==> src/rtl/cla_pipe_adder.sv <==
// Two-stage pipelined carry-lookahead add/subtract unit with valid/ready on both sides.
// Optional signed saturation is enabled by defining CLA_PIPE_SAT_EN (adds the sat input).
module cla_pipe_adder #(
  parameter int WIDTH = 32
) (
  input  logic             clk,
  input  logic             rst,
  input  logic             in_valid,
  output logic             in_ready,
  input  logic [WIDTH-1:0] a,
  input  logic [WIDTH-1:0] b,
  input  logic             sub,
  input  logic             cin,
`ifdef CLA_PIPE_SAT_EN
  input  logic             sat,
`endif
  output logic             out_valid,
  input  logic             out_ready,
  output logic [WIDTH-1:0] sum,
  output logic             cout,
  output logic             ovf,
  output logic             zero
);

  localparam int NG = WIDTH / 4;

  // Stage 1 registers: bit/group propagate-generate terms plus sign info.
  logic             r_s1_valid;
  logic [WIDTH-1:0] r_p;
  logic [WIDTH-1:0] r_g;
  logic [NG-1:0]    r_pp;
  logic [NG-1:0]    r_gg;
  logic             r_c0;
  logic             r_a_msb;
  logic             r_bx_msb;
`ifdef CLA_PIPE_SAT_EN
  logic             r_sat;
`endif

  logic             r_s2_valid;
  logic [WIDTH-1:0] r_sum;
  logic             r_cout;
  logic             r_ovf;
  logic             r_zero;

  logic [WIDTH-1:0] w_bx;
  logic [WIDTH-1:0] w_p;
  logic [WIDTH-1:0] w_g;
  logic             w_c0;
  logic [NG-1:0]    w_pp;
  logic [NG-1:0]    w_gg;

  logic [NG:0]      w_gc;
  logic [WIDTH-1:0] w_carry;
  logic [WIDTH-1:0] w_sum_raw;
  logic [WIDTH-1:0] w_sum;
  logic             w_ovf;

  logic             w_adv1;
  logic             w_adv2;
  logic             w_in_hs;
  logic             w_s2_load;

  // Handshake: a transfer happens on a side when valid & ready are both high in the
  // same cycle; valid never waits for ready, ready may depend on out_ready
  // combinationally, and a stage advances whenever its successor is empty or draining.
  assign w_adv2    = ~r_s2_valid | out_ready;
  assign w_adv1    = ~r_s1_valid | w_adv2;
  assign in_ready  = w_adv1;
  assign w_in_hs   = in_valid & w_adv1;
  assign w_s2_load = r_s1_valid & w_adv2;

  always_comb begin
    w_bx = sub ? ~b : b;
    w_c0 = sub | cin;
    w_p  = a ^ w_bx;
    w_g  = a & w_bx;
    w_pp = '0;
    w_gg = '0;
    for (int k = 0; k < NG; k++) begin
      w_pp[k] = &w_p[4*k +: 4];
      w_gg[k] = w_g[4*k+3]
              | (w_p[4*k+3] & w_g[4*k+2])
              | (w_p[4*k+3] & w_p[4*k+2] & w_g[4*k+1])
              | (w_p[4*k+3] & w_p[4*k+2] & w_p[4*k+1] & w_g[4*k]);
    end
  end

  // Group carries ripple across nibbles; each nibble then resolves its own carries.
  always_comb begin
    w_gc    = '0;
    w_carry = '0;
    w_gc[0] = r_c0;
    for (int k = 0; k < NG; k++) begin
      w_gc[k+1] = r_gg[k] | (r_pp[k] & w_gc[k]);
    end
    for (int k = 0; k < NG; k++) begin
      w_carry[4*k]   = w_gc[k];
      w_carry[4*k+1] = r_g[4*k] | (r_p[4*k] & w_gc[k]);
      w_carry[4*k+2] = r_g[4*k+1]
                     | (r_p[4*k+1] & r_g[4*k])
                     | (r_p[4*k+1] & r_p[4*k] & w_gc[k]);
      w_carry[4*k+3] = r_g[4*k+2]
                     | (r_p[4*k+2] & r_g[4*k+1])
                     | (r_p[4*k+2] & r_p[4*k+1] & r_g[4*k])
                     | (r_p[4*k+2] & r_p[4*k+1] & r_p[4*k] & w_gc[k]);
    end
    w_sum_raw = r_p ^ w_carry;
    w_ovf     = (r_a_msb == r_bx_msb) & (w_sum_raw[WIDTH-1] != r_a_msb);
    w_sum     = w_sum_raw;
`ifdef CLA_PIPE_SAT_EN
    if (r_sat & w_ovf) begin
      w_sum = r_a_msb ? {1'b1, {(WIDTH-1){1'b0}}} : {1'b0, {(WIDTH-1){1'b1}}};
    end
`endif
  end

  always_ff @(posedge clk) begin
    if (rst) begin
      r_s1_valid <= 1'b0;
      r_s2_valid <= 1'b0;
      r_p        <= '0;
      r_g        <= '0;
      r_pp       <= '0;
      r_gg       <= '0;
      r_c0       <= 1'b0;
      r_a_msb    <= 1'b0;
      r_bx_msb   <= 1'b0;
`ifdef CLA_PIPE_SAT_EN
      r_sat      <= 1'b0;
`endif
      r_sum      <= '0;
      r_cout     <= 1'b0;
      r_ovf      <= 1'b0;
      r_zero     <= 1'b0;
    end else begin
      if (w_adv1) r_s1_valid <= in_valid;
      if (w_adv2) r_s2_valid <= r_s1_valid;
      if (w_in_hs) begin
        r_p      <= w_p;
        r_g      <= w_g;
        r_pp     <= w_pp;
        r_gg     <= w_gg;
        r_c0     <= w_c0;
        r_a_msb  <= a[WIDTH-1];
        r_bx_msb <= w_bx[WIDTH-1];
`ifdef CLA_PIPE_SAT_EN
        r_sat    <= sat;
`endif
      end
      if (w_s2_load) begin
        r_sum  <= w_sum;
        r_cout <= w_gc[NG];
        r_ovf  <= w_ovf;
        r_zero <= ~|w_sum;
      end
    end
  end

  assign out_valid = r_s2_valid;
  assign sum       = r_sum;
  assign cout      = r_cout;
  assign ovf       = r_ovf;
  assign zero      = r_zero;

endmodule

==> config.mk <==
export PLATFORM = asap7
export DESIGN_NAME = cla_pipe_adder
export DESIGN_NICKNAME = d
export VERILOG_FILES = /design/src/rtl/cla_pipe_adder.sv
export SDC_FILE = /design/constraint.sdc
export NUM_CORES = 1
export LEC_CHECK = 0
export BUFFER_PORTS_ARGS = -buffer_cell BUFx4_ASAP7_75t_R
export CAP_MARGIN = 15
export CORE_UTILIZATION = 49
export CORNER = TC
export CTS_CLUSTER_DIAMETER = 30
export DETAILED_ROUTE_END_ITERATION = 7
export PLACE_DENSITY_LB_ADDON = 0.25
export SLEW_MARGIN = 20
export SYNTH_ARGS = -nofsm -noshare
export SYNTH_HDL_FRONTEND = slang
export SYNTH_SLANG_ARGS = --single-unit
==> constraint.sdc <==
# times in ps, capacitances in fF
create_clock -name clk -period 305 [get_ports clk]
set_input_delay 61 -clock clk [delete_from_list [all_inputs] [get_ports clk]]
set_output_delay 61 -clock clk [all_outputs]
set_load 3 [all_outputs]
==> qor.csv, run 1 <==
stage,metric,value,unit
floorplanning,ios,107,
logic_synthesis,synth_area_leader_cell,DFFHQNx1,
detailed_routing,routed_wl,1.98,mm
power_and_ir_drop,intPower,0.000797,W
power_and_ir_drop,power_leakage,105,nW
logic_synthesis,yosysMostFrequentCell,DFFHQNx1,
grt,grt_pass1_vias,6635,
run_status,violations,setup timing,
detailed_routing,routed-wl-m3,948,µm
clocking,cts_buffer_depth,2,
logic_synthesis,yosys.area_share.xor_xnor,0.159,
logic_synthesis,synth_nets,814,
logic_synthesis,synthCells,744,
setup_path,r2r_end,zero,
cells_and_area,syn_to_final_growth,21.3,%
logic_synthesis,synthFlopType,DFFHQNx1,
detailed_routing,vias_per_cell,6.95,
floorplanning,row_count,52,
timing,setup_viol,9,
min_path,hold_path.startpoint,in_valid,
timing,tightest_slew,190,ps
power_and_ir_drop,pwr-share-comb,0.348,
logic_synthesis,yosys_warnings,1,
min_path,min_to,r_s1_valid,
clocking,tritoncts,built,
detailed_routing,route.m4.wl,158,µm
grt,grt_overflow,0,
grt,grt_max_degree,87,
timing,post-route-period-util,1.16,
power_and_ir_drop,p_seq_frac,0.439,
power_and_ir_drop,power,0.00113,W
logic_synthesis,yosys.area_share.simple,0.172,
timing,fin_skew,4.86,ps
grt,grt_first_pass_wirelength,3.17,mm
power_and_ir_drop,p_per_area,9510,nW/µm²
timing,maxSlewViolCount,0,
logic_synthesis,synth_comb_area_leader,compound AO/OA/AOI/OAI gates,
logic_synthesis,yosysTopAreaCellShare,0.334,
job,cap_violations,0,
detailed_routing,drt_iter0_drc,192,
clocking,cts.sink_count,112,
timing,fin_setup_tns,-155,ps
power_and_ir_drop,irDropWorstVdd,0.00286,V
floorplanning,core_area,198,µm²
logic_synthesis,yosysUniqueCellTypes,32,
detailed_routing,drt_pass1_iterations,4,
detailed_routing,drc,0,
floorplanning,initial_core_util,0.495,
logic_synthesis,ys_ff_latch,112,
setup_path,worst_ep_arrival_time,410,ps
floorplanning,dieArea,260,µm²
detailed_routing,drt-m2-wl,806,µm
min_path,min_delay_path_depth,3,
min_path,min_path_type,in -> reg,
timing,grt_setup_unrepaired,true,
cells_and_area,finish.instance_area,119,µm²
clocking,worstSkewPairLatency,68,ps
setup_path,critical_path.max_fanout,5,
timing,holdWs,17.8,ps
timing,fin_ws,-48.1,ps
logic_synthesis,synth_compound_area_frac,0.257,
clocking,cts_buffers,9,
setup_path,r2r_slack,-48,ps
logic_synthesis,ys_seq_area_frac,0.334,
clocking,clkTransAtPathRegs,32,ps
place,hpwl,1.59,mm
setup_path,end_kind,flip-flop,
setup_path,crit_required,362,ps
detailed_routing,vias,7044,
logic_synthesis,netlist_area,97.9,µm²
place,port_buffers,106,
place,place_congestion,0.575,
logic_synthesis,syn_avg_cell_area,0.132,µm²
timing,finalHoldViolations,0,
logic_synthesis,yosys-top-cells-count,"DFFHQNx1, INVx1, OA211x2",
detailed_routing,avgRoutedWirePerCell,1.95,µm
logic_synthesis,synth_area_leaders,"DFFHQNx1, OA211x2, XNOR2x2",
timing,max_slew_margin,0.405,
setup_path,worst-r2r-cell-count,8,
floorplanning,die_x,16.1,µm
floorplanning,die_h,16.1,µm
detailed_routing,ant_nets,0,
power_and_ir_drop,swShare,0.294,
logic_synthesis,synth_fa_ha_area_frac,0.0107,
setup_path,start_kind,flip-flop,
power_and_ir_drop,clkPwrFrac,0.213,
setup_path,r2r_start,r_pp[0],
cells_and_area,diodes,0,
setup_path,crit_type,reg -> reg,
power_and_ir_drop,p_sw,0.000333,W
run_status,status,finished with violations,
clocking,cts-root-buf,BUFx4,
cells_and_area,n_fill_cell,1021,
grt,gr-usage-all-layers,0.0927,
place,placed_area,117,µm²
cells_and_area,drive_gt1_frac,0.527,
clocking,ctsHoldBuffers,0,
logic_synthesis,postSynth.asyncResetShare,0,
timing,min_period,353,ps
timing,fmax,2.83,GHz
cells_and_area,nets,975,
clocking,htree_levels,3,
cells by family (layout without fill, tap and decap cells):
logic type | after synthesis | after routing
flops | 112 | 112
xor+xnor | 97 | 97
fa+ha+maj | 8 | 8
simple gates | 183 | 183
buf+inv | 124 | 289
compound gates | 220 | 220
registers in the layout, summed over array words and instances (netlist names):
register    count
r_a_msb         1
r_bx_msb        1
r_c0            1
out_valid       1
r_g            24
r_p            32
sum            32
zero            1
r_pp            8
ovf             1
r_gg            8
cout            1
r_s1_valid      1
worst max-delay path by stage:
stage	from	to	slack (ps)	cells after the start
floorplan	r_gg[1]	zero	-45	8
global placement	r_c0	zero	-42	8
detailed placement	r_c0	zero	-45	8
CTS	r_c0	zero	-47	8
global route	r_c0	zero	-52	8
finish	r_pp[0]	zero	-48	8
final cells by class:
| type | count | area, µm² | area share |
|---|---|---|---|
| flip-flops and latches | 112 | 32.7 | 0.275 |
| well taps | 104 | 3.03 | 0.0255 |
| multi-input cells | 508 | 58.7 | 0.494 |
| inverters | 83 | 3.65 | 0.0307 |
| clock buffers | 13 | 1.56 | 0.0131 |
| repair buffers | 191 | 18.8 | 0.158 |
| clock inverters | 2 | 0.423 | 0.00356 |
critical path, cell delays in order (launching register included):
cell and delay (ps):
DFFHQNx1 67, OA211x2 46, OA21x2 33, OA31x2 28, XNOR2x2 31, AND5x1 37
AND5x1 41, AND5x1 37, AO21x2 21
through the flow:
stage | instances | setup WS (ps) | utilization
6_report | 1013 | -48.1 | 0.600
5_1_grt | 1013 | -51.9 | 0.600
4_1_cts | 1011 | -47.0 | 0.599
3_5_place_dp | 996 | -44.8 | 0.589
3_3_place_gp | 996 | -41.7 | 0.589
2_1_floorplan | 744 | -45.1 | -
what timing repair did:
action | in CTS | in global routing
pin swaps | 3 | 6
setup buffers | 1 | 2
gates resized for setup | 0 | 3
setup endpoints to repair | 9 | 13
power groups by stage:
| stage | Combinational, W | Sequential [W] | Clock [W] |
|---|---|---|---|
| 2_1_floorplan | 0.000269 | 0.000513 | 0 |
| 3_3_place_gp | 0.000389 | 0.000514 | 0 |
| 3_5_place_dp | 0.000393 | 0.000515 | 0 |
| 4_1_cts | 0.000393 | 0.000496 | 0.000241 |
| 5_1_grt | 0.000411 | 0.000498 | 0.000253 |
| 6_report | 0.000394 | 0.000496 | 0.000240 |
layer usage:
layer | track usage | share of wire | vias up
M1 | - | - | 2846
M2 | 0.219 | 0.41 | 3794
M3 | 0.183 | 0.48 | 341
M4 | 0.0198 | 0.080 | 63
M5 | 0.0284 | 0.033 | 0
M6 | 0 | 0 | 0
M7 | 0 | 0 | -
placed cells by master (no fill, tap or decap), drive strengths merged:
cell / count
OR3: 29
AOI221: 1
AOI211: 4
XNOR2: 53
AO22: 5
AND3: 4
CKINVDC: 1
NAND2: 61
NOR2: 37
OA211: 80
OA221: 1
OR2: 4
NAND3: 7
OAI21: 3
AO221: 9
AO21: 47
AOI21: 10
INV: 84
NOR3: 1
AND2: 32
OA22: 1
XOR2: 44
AND4: 3
BUF: 204
MAJ: 8
OA31: 3
AND5: 5
DFFHQN: 112
OAI22: 13
OA21: 43
Power figures use the tool's default switching activity.
==> run 2, diff against run 1 <==
--- a/config.mk
+++ b/config.mk
@@ -12,6 +12,7 @@
 export CTS_CLUSTER_DIAMETER = 30
 export DETAILED_ROUTE_END_ITERATION = 7
 export PLACE_DENSITY_LB_ADDON = 0.25
+export RECOVER_POWER = 50
 export SLEW_MARGIN = 20
 export SYNTH_ARGS = -nofsm -noshare
 export SYNTH_HDL_FRONTEND = slang
==> qor.csv, run 2 (synthesis gave the netlist of run 1 again) <==
stage,metric,value,unit,change
run_status,status,finished with violations,,
run_status,violations,setup timing,,
timing,fin_setup_tns,-278,ps,-123 ps
clocking,htree_levels,3,,unchanged
floorplanning,dieArea,260,µm²,unchanged
power_and_ir_drop,pwr-share-comb,0.348,,about the same
floorplanning,die_h,16.1,µm,unchanged
detailed_routing,ant_nets,0,,unchanged
setup_path,end_kind,flip-flop,,
cells_and_area,fin_cells,1013,,unchanged
cells_and_area,n_fill_cell,1026,,+0.49%
power_and_ir_drop,intPower,0.000797,W,about the same
setup_path,critical_path.max_fanout,5,,unchanged
timing,setup_viol,35,,+26
power_and_ir_drop,irDropWorstVdd,0.00285,V,-0.24%
detailed_routing,drt_iter0_drc,182,,-5.2%
detailed_routing,drt_pass1_iterations,4,,unchanged
clocking,cts-root-buf,BUFx4,,
floorplanning,die_x,16.1,µm,unchanged
cells_and_area,nets,975,,unchanged
timing,tightest_slew,263,ps,+73.1 ps
timing,grt_setup_unrepaired,true,,
setup_path,critPathMostFrequentCell,AND5x1,,
timing,finalHoldViolations,0,,unchanged
power_and_ir_drop,power_leakage,105,nW,-0.44%
cells_and_area,final_common_cell,BUFx4,,
setup_path,worst_ep_arrival_time,410,ps,about the same
grt,grt_max_degree,87,,unchanged
floorplanning,ios,107,,unchanged
clocking,ctsHoldBuffers,0,,unchanged
cells_and_area,syn_to_final_growth,21.1,%,
timing,max_slew_margin,0.177,,-0.229
setup_path,slowest_delay,64,ps,-3 ps
place,post-place-cells,996,,unchanged
floorplanning,row_count,52,,unchanged
power_and_ir_drop,power,0.00113,W,about the same
clocking,worstSkewPairLatency,69,ps,about the same
cells_and_area,regArea,32.7,µm²,unchanged
setup_path,slowest_stage,DFFHQNx1,,
power_and_ir_drop,p_per_area,9530,nW/µm²,+0.18%
place,pre_cts_ws,-44.8,ps,unchanged
timing,fin_ws,-48.5,ps,-0.384 ps
timing,post-route-period-util,1.16,,+0.00126
detailed_routing,drc,0,,unchanged
timing,maxSlewViolCount,0,,unchanged
floorplanning,core_area,198,µm²,unchanged
grt,gr-usage-all-layers,0.0927,,unchanged
setup_path,crit_required,362,ps,about the same
clocking,cts.sink_count,112,,unchanged
clocking,clkTransAtPathRegs,32,ps,about the same
detailed_routing,vias_per_cell,7.02,,+0.91%
cells_and_area,drive_gt1_frac,0.527,,unchanged
clocking,tritoncts,built,,
floorplanning,initial_core_util,0.495,,unchanged
cells_and_area,multiInputGateArea,58.7,µm²,unchanged
grt,grt_pass1_vias,6635,,unchanged
detailed_routing,vias,7108,,+0.91%
place,hpwl,1.59,mm,unchanged
detailed_routing,avgRoutedWirePerCell,1.96,µm,+0.45%
timing,min_period,354,ps,+0.384 ps
cells_and_area,diodes,0,,unchanged
power_and_ir_drop,p_seq_frac,0.439,,about the same
power_and_ir_drop,p_sw,0.000333,W,about the same
setup_path,r2r_slack,-49,ps,about the same
power_and_ir_drop,swShare,0.295,,about the same
grt,grt_overflow,0,,unchanged
grt,grt_first_pass_wirelength,3.17,mm,unchanged
detailed_routing,routed_wl,1.99,mm,+0.45%
setup_path,start_kind,flip-flop,,
power_and_ir_drop,clkPwrFrac,0.213,,about the same
place,place_congestion,0.575,,unchanged
setup_path,crit_type,reg -> reg,,
clocking,cts_buffer_depth,2,,unchanged
setup_path,path_cells,"OA211x2, OA21x2, OA31x2, XNOR2x2, AND5x1, AND5x1, AND5x1, AO21x2",,
cells_and_area,utilization,0.599,,-0.00103
timing,fin_skew,5.17,ps,+0.313 ps
min_path,min_path_type,in -> reg,,
cells_and_area,layout_common_cells,"BUFx4, DFFHQNx1, INVx1",,
job,cap_violations,0,,unchanged
place,port_buffers,106,,unchanged
clocking,cts_buffers,9,,unchanged
timing,fmax,2.83,GHz,-0.11%
-- run 2: what timing repair did --
action,CTS,global route
hold endpoints to repair,0,0
pin swaps,3,6
setup buffers,1,2
endpoints found under the setup margin,9,13
resized for setup,0,3
-- run 2: power groups by stage --
| stage | Clock, W | Sequential, W | Combinational [W] |
|---|---|---|---|
| 5_1_grt | 0.000253 | 0.000498 | 0.000410 |
| 6_report | 0.000240 | 0.000496 | 0.000394 |
| 3_3_place_gp | 0 | 0.000514 | 0.000389 |
| 4_1_cts | 0.000241 | 0.000496 | 0.000393 |
| 3_5_place_dp | 0 | 0.000515 | 0.000393 |
| 2_1_floorplan | 0 | 0.000513 | 0.000269 |
-- run 2: worst max-delay path: cells and delay by family, from the launching register on --
| kind | cells | cell delay, ps |
|---|---|---|
| compound gates | 4 | 133 |
| flops | 1 | 64 |
| xor+xnor | 1 | 31 |
| simple gates | 3 | 115 |
-- run 2: area by class of cell --
class / count / share of cell area
sequential: 112 / 0.275
timing repair buffer: 191 / 0.157
clock buffer: 13 / 0.0132
clock inverter: 2 / 0.00357
inverter: 83 / 0.0307
multi-input combinational: 508 / 0.495
tap: 104 / 0.0256
-- run 2: worst paths after layout --
check | endpoint | start | cells past startpoint
max | zero | r_gg[0] | 8
min | r_s1_valid | in_valid | 3
max reg2reg | zero | r_gg[0] | 8
min reg2reg | sum[0] | sum[0] | 1
-- run 2: per-layer routing --
| layer | vias to the layer above | wire, µm | track usage |
|---|---|---|---|
| M1 | 2846 | - | - |
| M2 | 3868 | 800 | 0.219 |
| M3 | 333 | 962 | 0.183 |
| M4 | 61 | 159 | 0.0198 |
| M5 | 0 | 65 | 0.0284 |
| M6 | 0 | 0 | 0 |
| M7 | - | 0 | 0 |
-- run 2: metrics by stage --
step	area [µm²]	hold WS (ps)
floorplan	97.9	51.4
global placement	117	54.2
detailed placement	117	54.4
CTS	119	15.9
global route	119	13.9
finish	119	17.1
==> run 3, diff against run 2 <==
--- a/config.mk
+++ b/config.mk
@@ -9,10 +9,12 @@
 export CAP_MARGIN = 15
 export CORE_UTILIZATION = 49
 export CORNER = TC
+export CTS_BUF_LIST = BUFx16f_ASAP7_75t_R
 export CTS_CLUSTER_DIAMETER = 30
 export DETAILED_ROUTE_END_ITERATION = 7
-export PLACE_DENSITY_LB_ADDON = 0.25
+export PLACE_DENSITY = 0.74
 export RECOVER_POWER = 50
+export SETUP_SLACK_MARGIN = 10.0
 export SLEW_MARGIN = 20
 export SYNTH_ARGS = -nofsm -noshare
 export SYNTH_HDL_FRONTEND = slang
==> qor.csv, run 3 (synthesis gave the netlist of run 1 again) <==
stage,metric,value,unit,change
floorplanning,ios,107,,unchanged
clocking,cts_buffers,9,,unchanged
floorplanning,row_count,52,,unchanged
timing,maxSlewViolCount,0,,unchanged
grt,grt_pass1_vias,6509,,-1.9%
timing,post-route-period-util,1.15,,-0.00762
cells_and_area,syn_to_final_growth,23.4,%,
setup_path,crit_type,reg -> reg,,
place,post-place-cells,1001,,+0.50%
timing,min_period,351,ps,-2.32 ps
timing,fmax,2.85,GHz,+0.66%
floorplanning,core_area,198,µm²,unchanged
timing,tightest_slew,263,ps,-0.649 ps
floorplanning,die_h,16.1,µm,unchanged
job,cap_violations,0,,unchanged
cells_and_area,layout_common_cells,"DFFHQNx1, BUFx4, INVx1",,
detailed_routing,routed_wl,2.08,mm,+4.5%
clocking,clkTransAtPathRegs,14,ps,-18 ps
grt,grt_first_pass_wirelength,3.22,mm,+1.5%
detailed_routing,drt_pass1_iterations,6,,+2
setup_path,end_kind,flip-flop,,
min_path,min_to,r_s1_valid,,
grt,grt_max_degree,87,,unchanged
detailed_routing,drc,0,,unchanged
cells_and_area,diodes,0,,unchanged
clocking,cts_buffer_depth,2,,unchanged
grt,grt_overflow,0,,unchanged
cells_and_area,fin_cells,1023,,+0.99%
floorplanning,dieArea,260,µm²,unchanged
run_status,violations,setup timing,,
timing,grt_setup_unrepaired,true,,
run_status,status,finished with violations,,
place,port_buffers,106,,unchanged
floorplanning,die_x,16.1,µm,unchanged
min_path,min_delay_path_depth,3,,unchanged
floorplanning,initial_core_util,0.495,,unchanged
min_path,min_path_type,in -> reg,,
clocking,worstSkewPairLatency,49,ps,-20 ps
place,place_congestion,0.586,,+1.9%
place,hpwl,1.61,mm,+1.5%
setup_path,worst_ep_arrival_time,387,ps,-23 ps
setup_path,crit_required,341,ps,-21 ps
timing,holdWs,41.3,ps,+24.2 ps
power_and_ir_drop,p_per_area,10800,nW/µm²,+14%
setup_path,critical_path.max_fanout,6,,+1
cells_and_area,nets,984,,+0.92%
timing,fin_skew,3.97,ps,-1.20 ps
setup_path,r2r_end,zero,,
clocking,cts.sink_count,112,,unchanged
setup_path,start_kind,flip-flop,,
timing,fin_setup_tns,-184,ps,+93.7 ps
detailed_routing,vias_per_cell,7.04,,+0.39%
timing,max_slew_margin,0.179,,+0.00203
timing,finalHoldViolations,0,,unchanged
detailed_routing,vias,7206,,+1.4%
detailed_routing,ant_nets,0,,unchanged
timing,setup_viol,19,,-46%
setup_path,worst-r2r-cell-count,8,,unchanged
power_and_ir_drop,power_leakage,109,nW,+3.6%
setup_path,r2r_start,r_c0,,
timing,fin_ws,-46.2,ps,+2.32 ps
detailed_routing,drt_iter0_drc,231,,+27%
clocking,cts-root-buf,BUFx16f,,
clocking,tritoncts,built,,
cells_and_area,final_common_cell,DFFHQNx1,,
detailed_routing,avgRoutedWirePerCell,2.03,µm,+3.5%
power_and_ir_drop,irDropWorstVdd,0.00456,V,+60%
cells_and_area,utilization,0.611,,+0.0112
setup_path,r2r_slack,-46,ps,+2 ps
grt,gr-usage-all-layers,0.0932,,+0.000509
cells_and_area,drive_gt1_frac,0.532,,+0.00515
clocking,ctsHoldBuffers,0,,unchanged
clocking,htree_levels,3,,unchanged
min_path,hold_path.startpoint,in_valid,,
run 3: changes by cell type in the layout (fill, tap and decap cells not counted), sizes merged:
cell,before,now
CKINVDC,1,0
BUF,204,210
INV,84,89
run 3: stage by stage:
step / instance area (µm²) / power, W / setup WS (ps)
4_1_cts: 121 / 0.00131 / -50.9
2_1_floorplan: 98.0 / 0.000782 / -45.1
5_1_grt: 121 / 0.00134 / -54.5
3_5_place_dp: 117 / 0.000909 / -50.8
3_3_place_gp: 117 / 0.000903 / -48.4
6_report: 121 / 0.00131 / -46.2
run 3: final cells by class:
| type | instances | area, µm² |
|---|---|---|
| fillers | 982 | 77.1 |
| multi-input cells | 508 | 58.7 |
| repair buffers | 200 | 19.1 |
| flip-flops and latches | 112 | 32.7 |
| inverters | 83 | 3.65 |
| clock inverters | 6 | 0.496 |
| well taps | 104 | 3.03 |
| clock buffers | 10 | 3.21 |
run 3: worst max-delay path: stages (launching register included):
cell	delay, ps
DFFHQNx1	67
OA211x2	45
OA21x2	34
OA31x2	28
XNOR2x2	32
AND5x1	38
AND5x1	37
AND5x1	36
AO21x2	21
run 3: repair_timing:
item / CTS / global route
pin swaps: 9 / 16
setup buffers: 5 / 4
setup endpoints to repair: 13 / 36
gates resized for setup: 2 / 4
gates cloned: 0 / 3
run 3: metal layers:
metal,GRT usage,wire (µm),up-vias
M1,-,-,2867
M7,0,0,-
M4,0.0192,172,58
M2,0.236,875,3860
M3,0.174,973,421
M6,0,0,0
M5,0.0251,57,0
run 3: worst max-delay path by stage:
stage                  from    to  slack, ps  cells after the start
floorplan           r_gg[1]  zero        -45                      8
global placement       r_c0  zero        -48                      8
detailed placement     r_c0  zero        -51                      8
CTS                    r_c0  zero        -51                      8
global route           r_c0  zero        -55                      8
finish                 r_c0  zero        -46                      8
run 3: report_power, final:
part           leakage (nW)  internal (W)  total [W]  switching (W)
registers              25.2      0.000479   0.000504      0.0000253
logic                  77.7      0.000229   0.000396       0.000167
clock network          5.68      0.000234   0.000407       0.000173
total                   109      0.000943    0.00131       0.000365
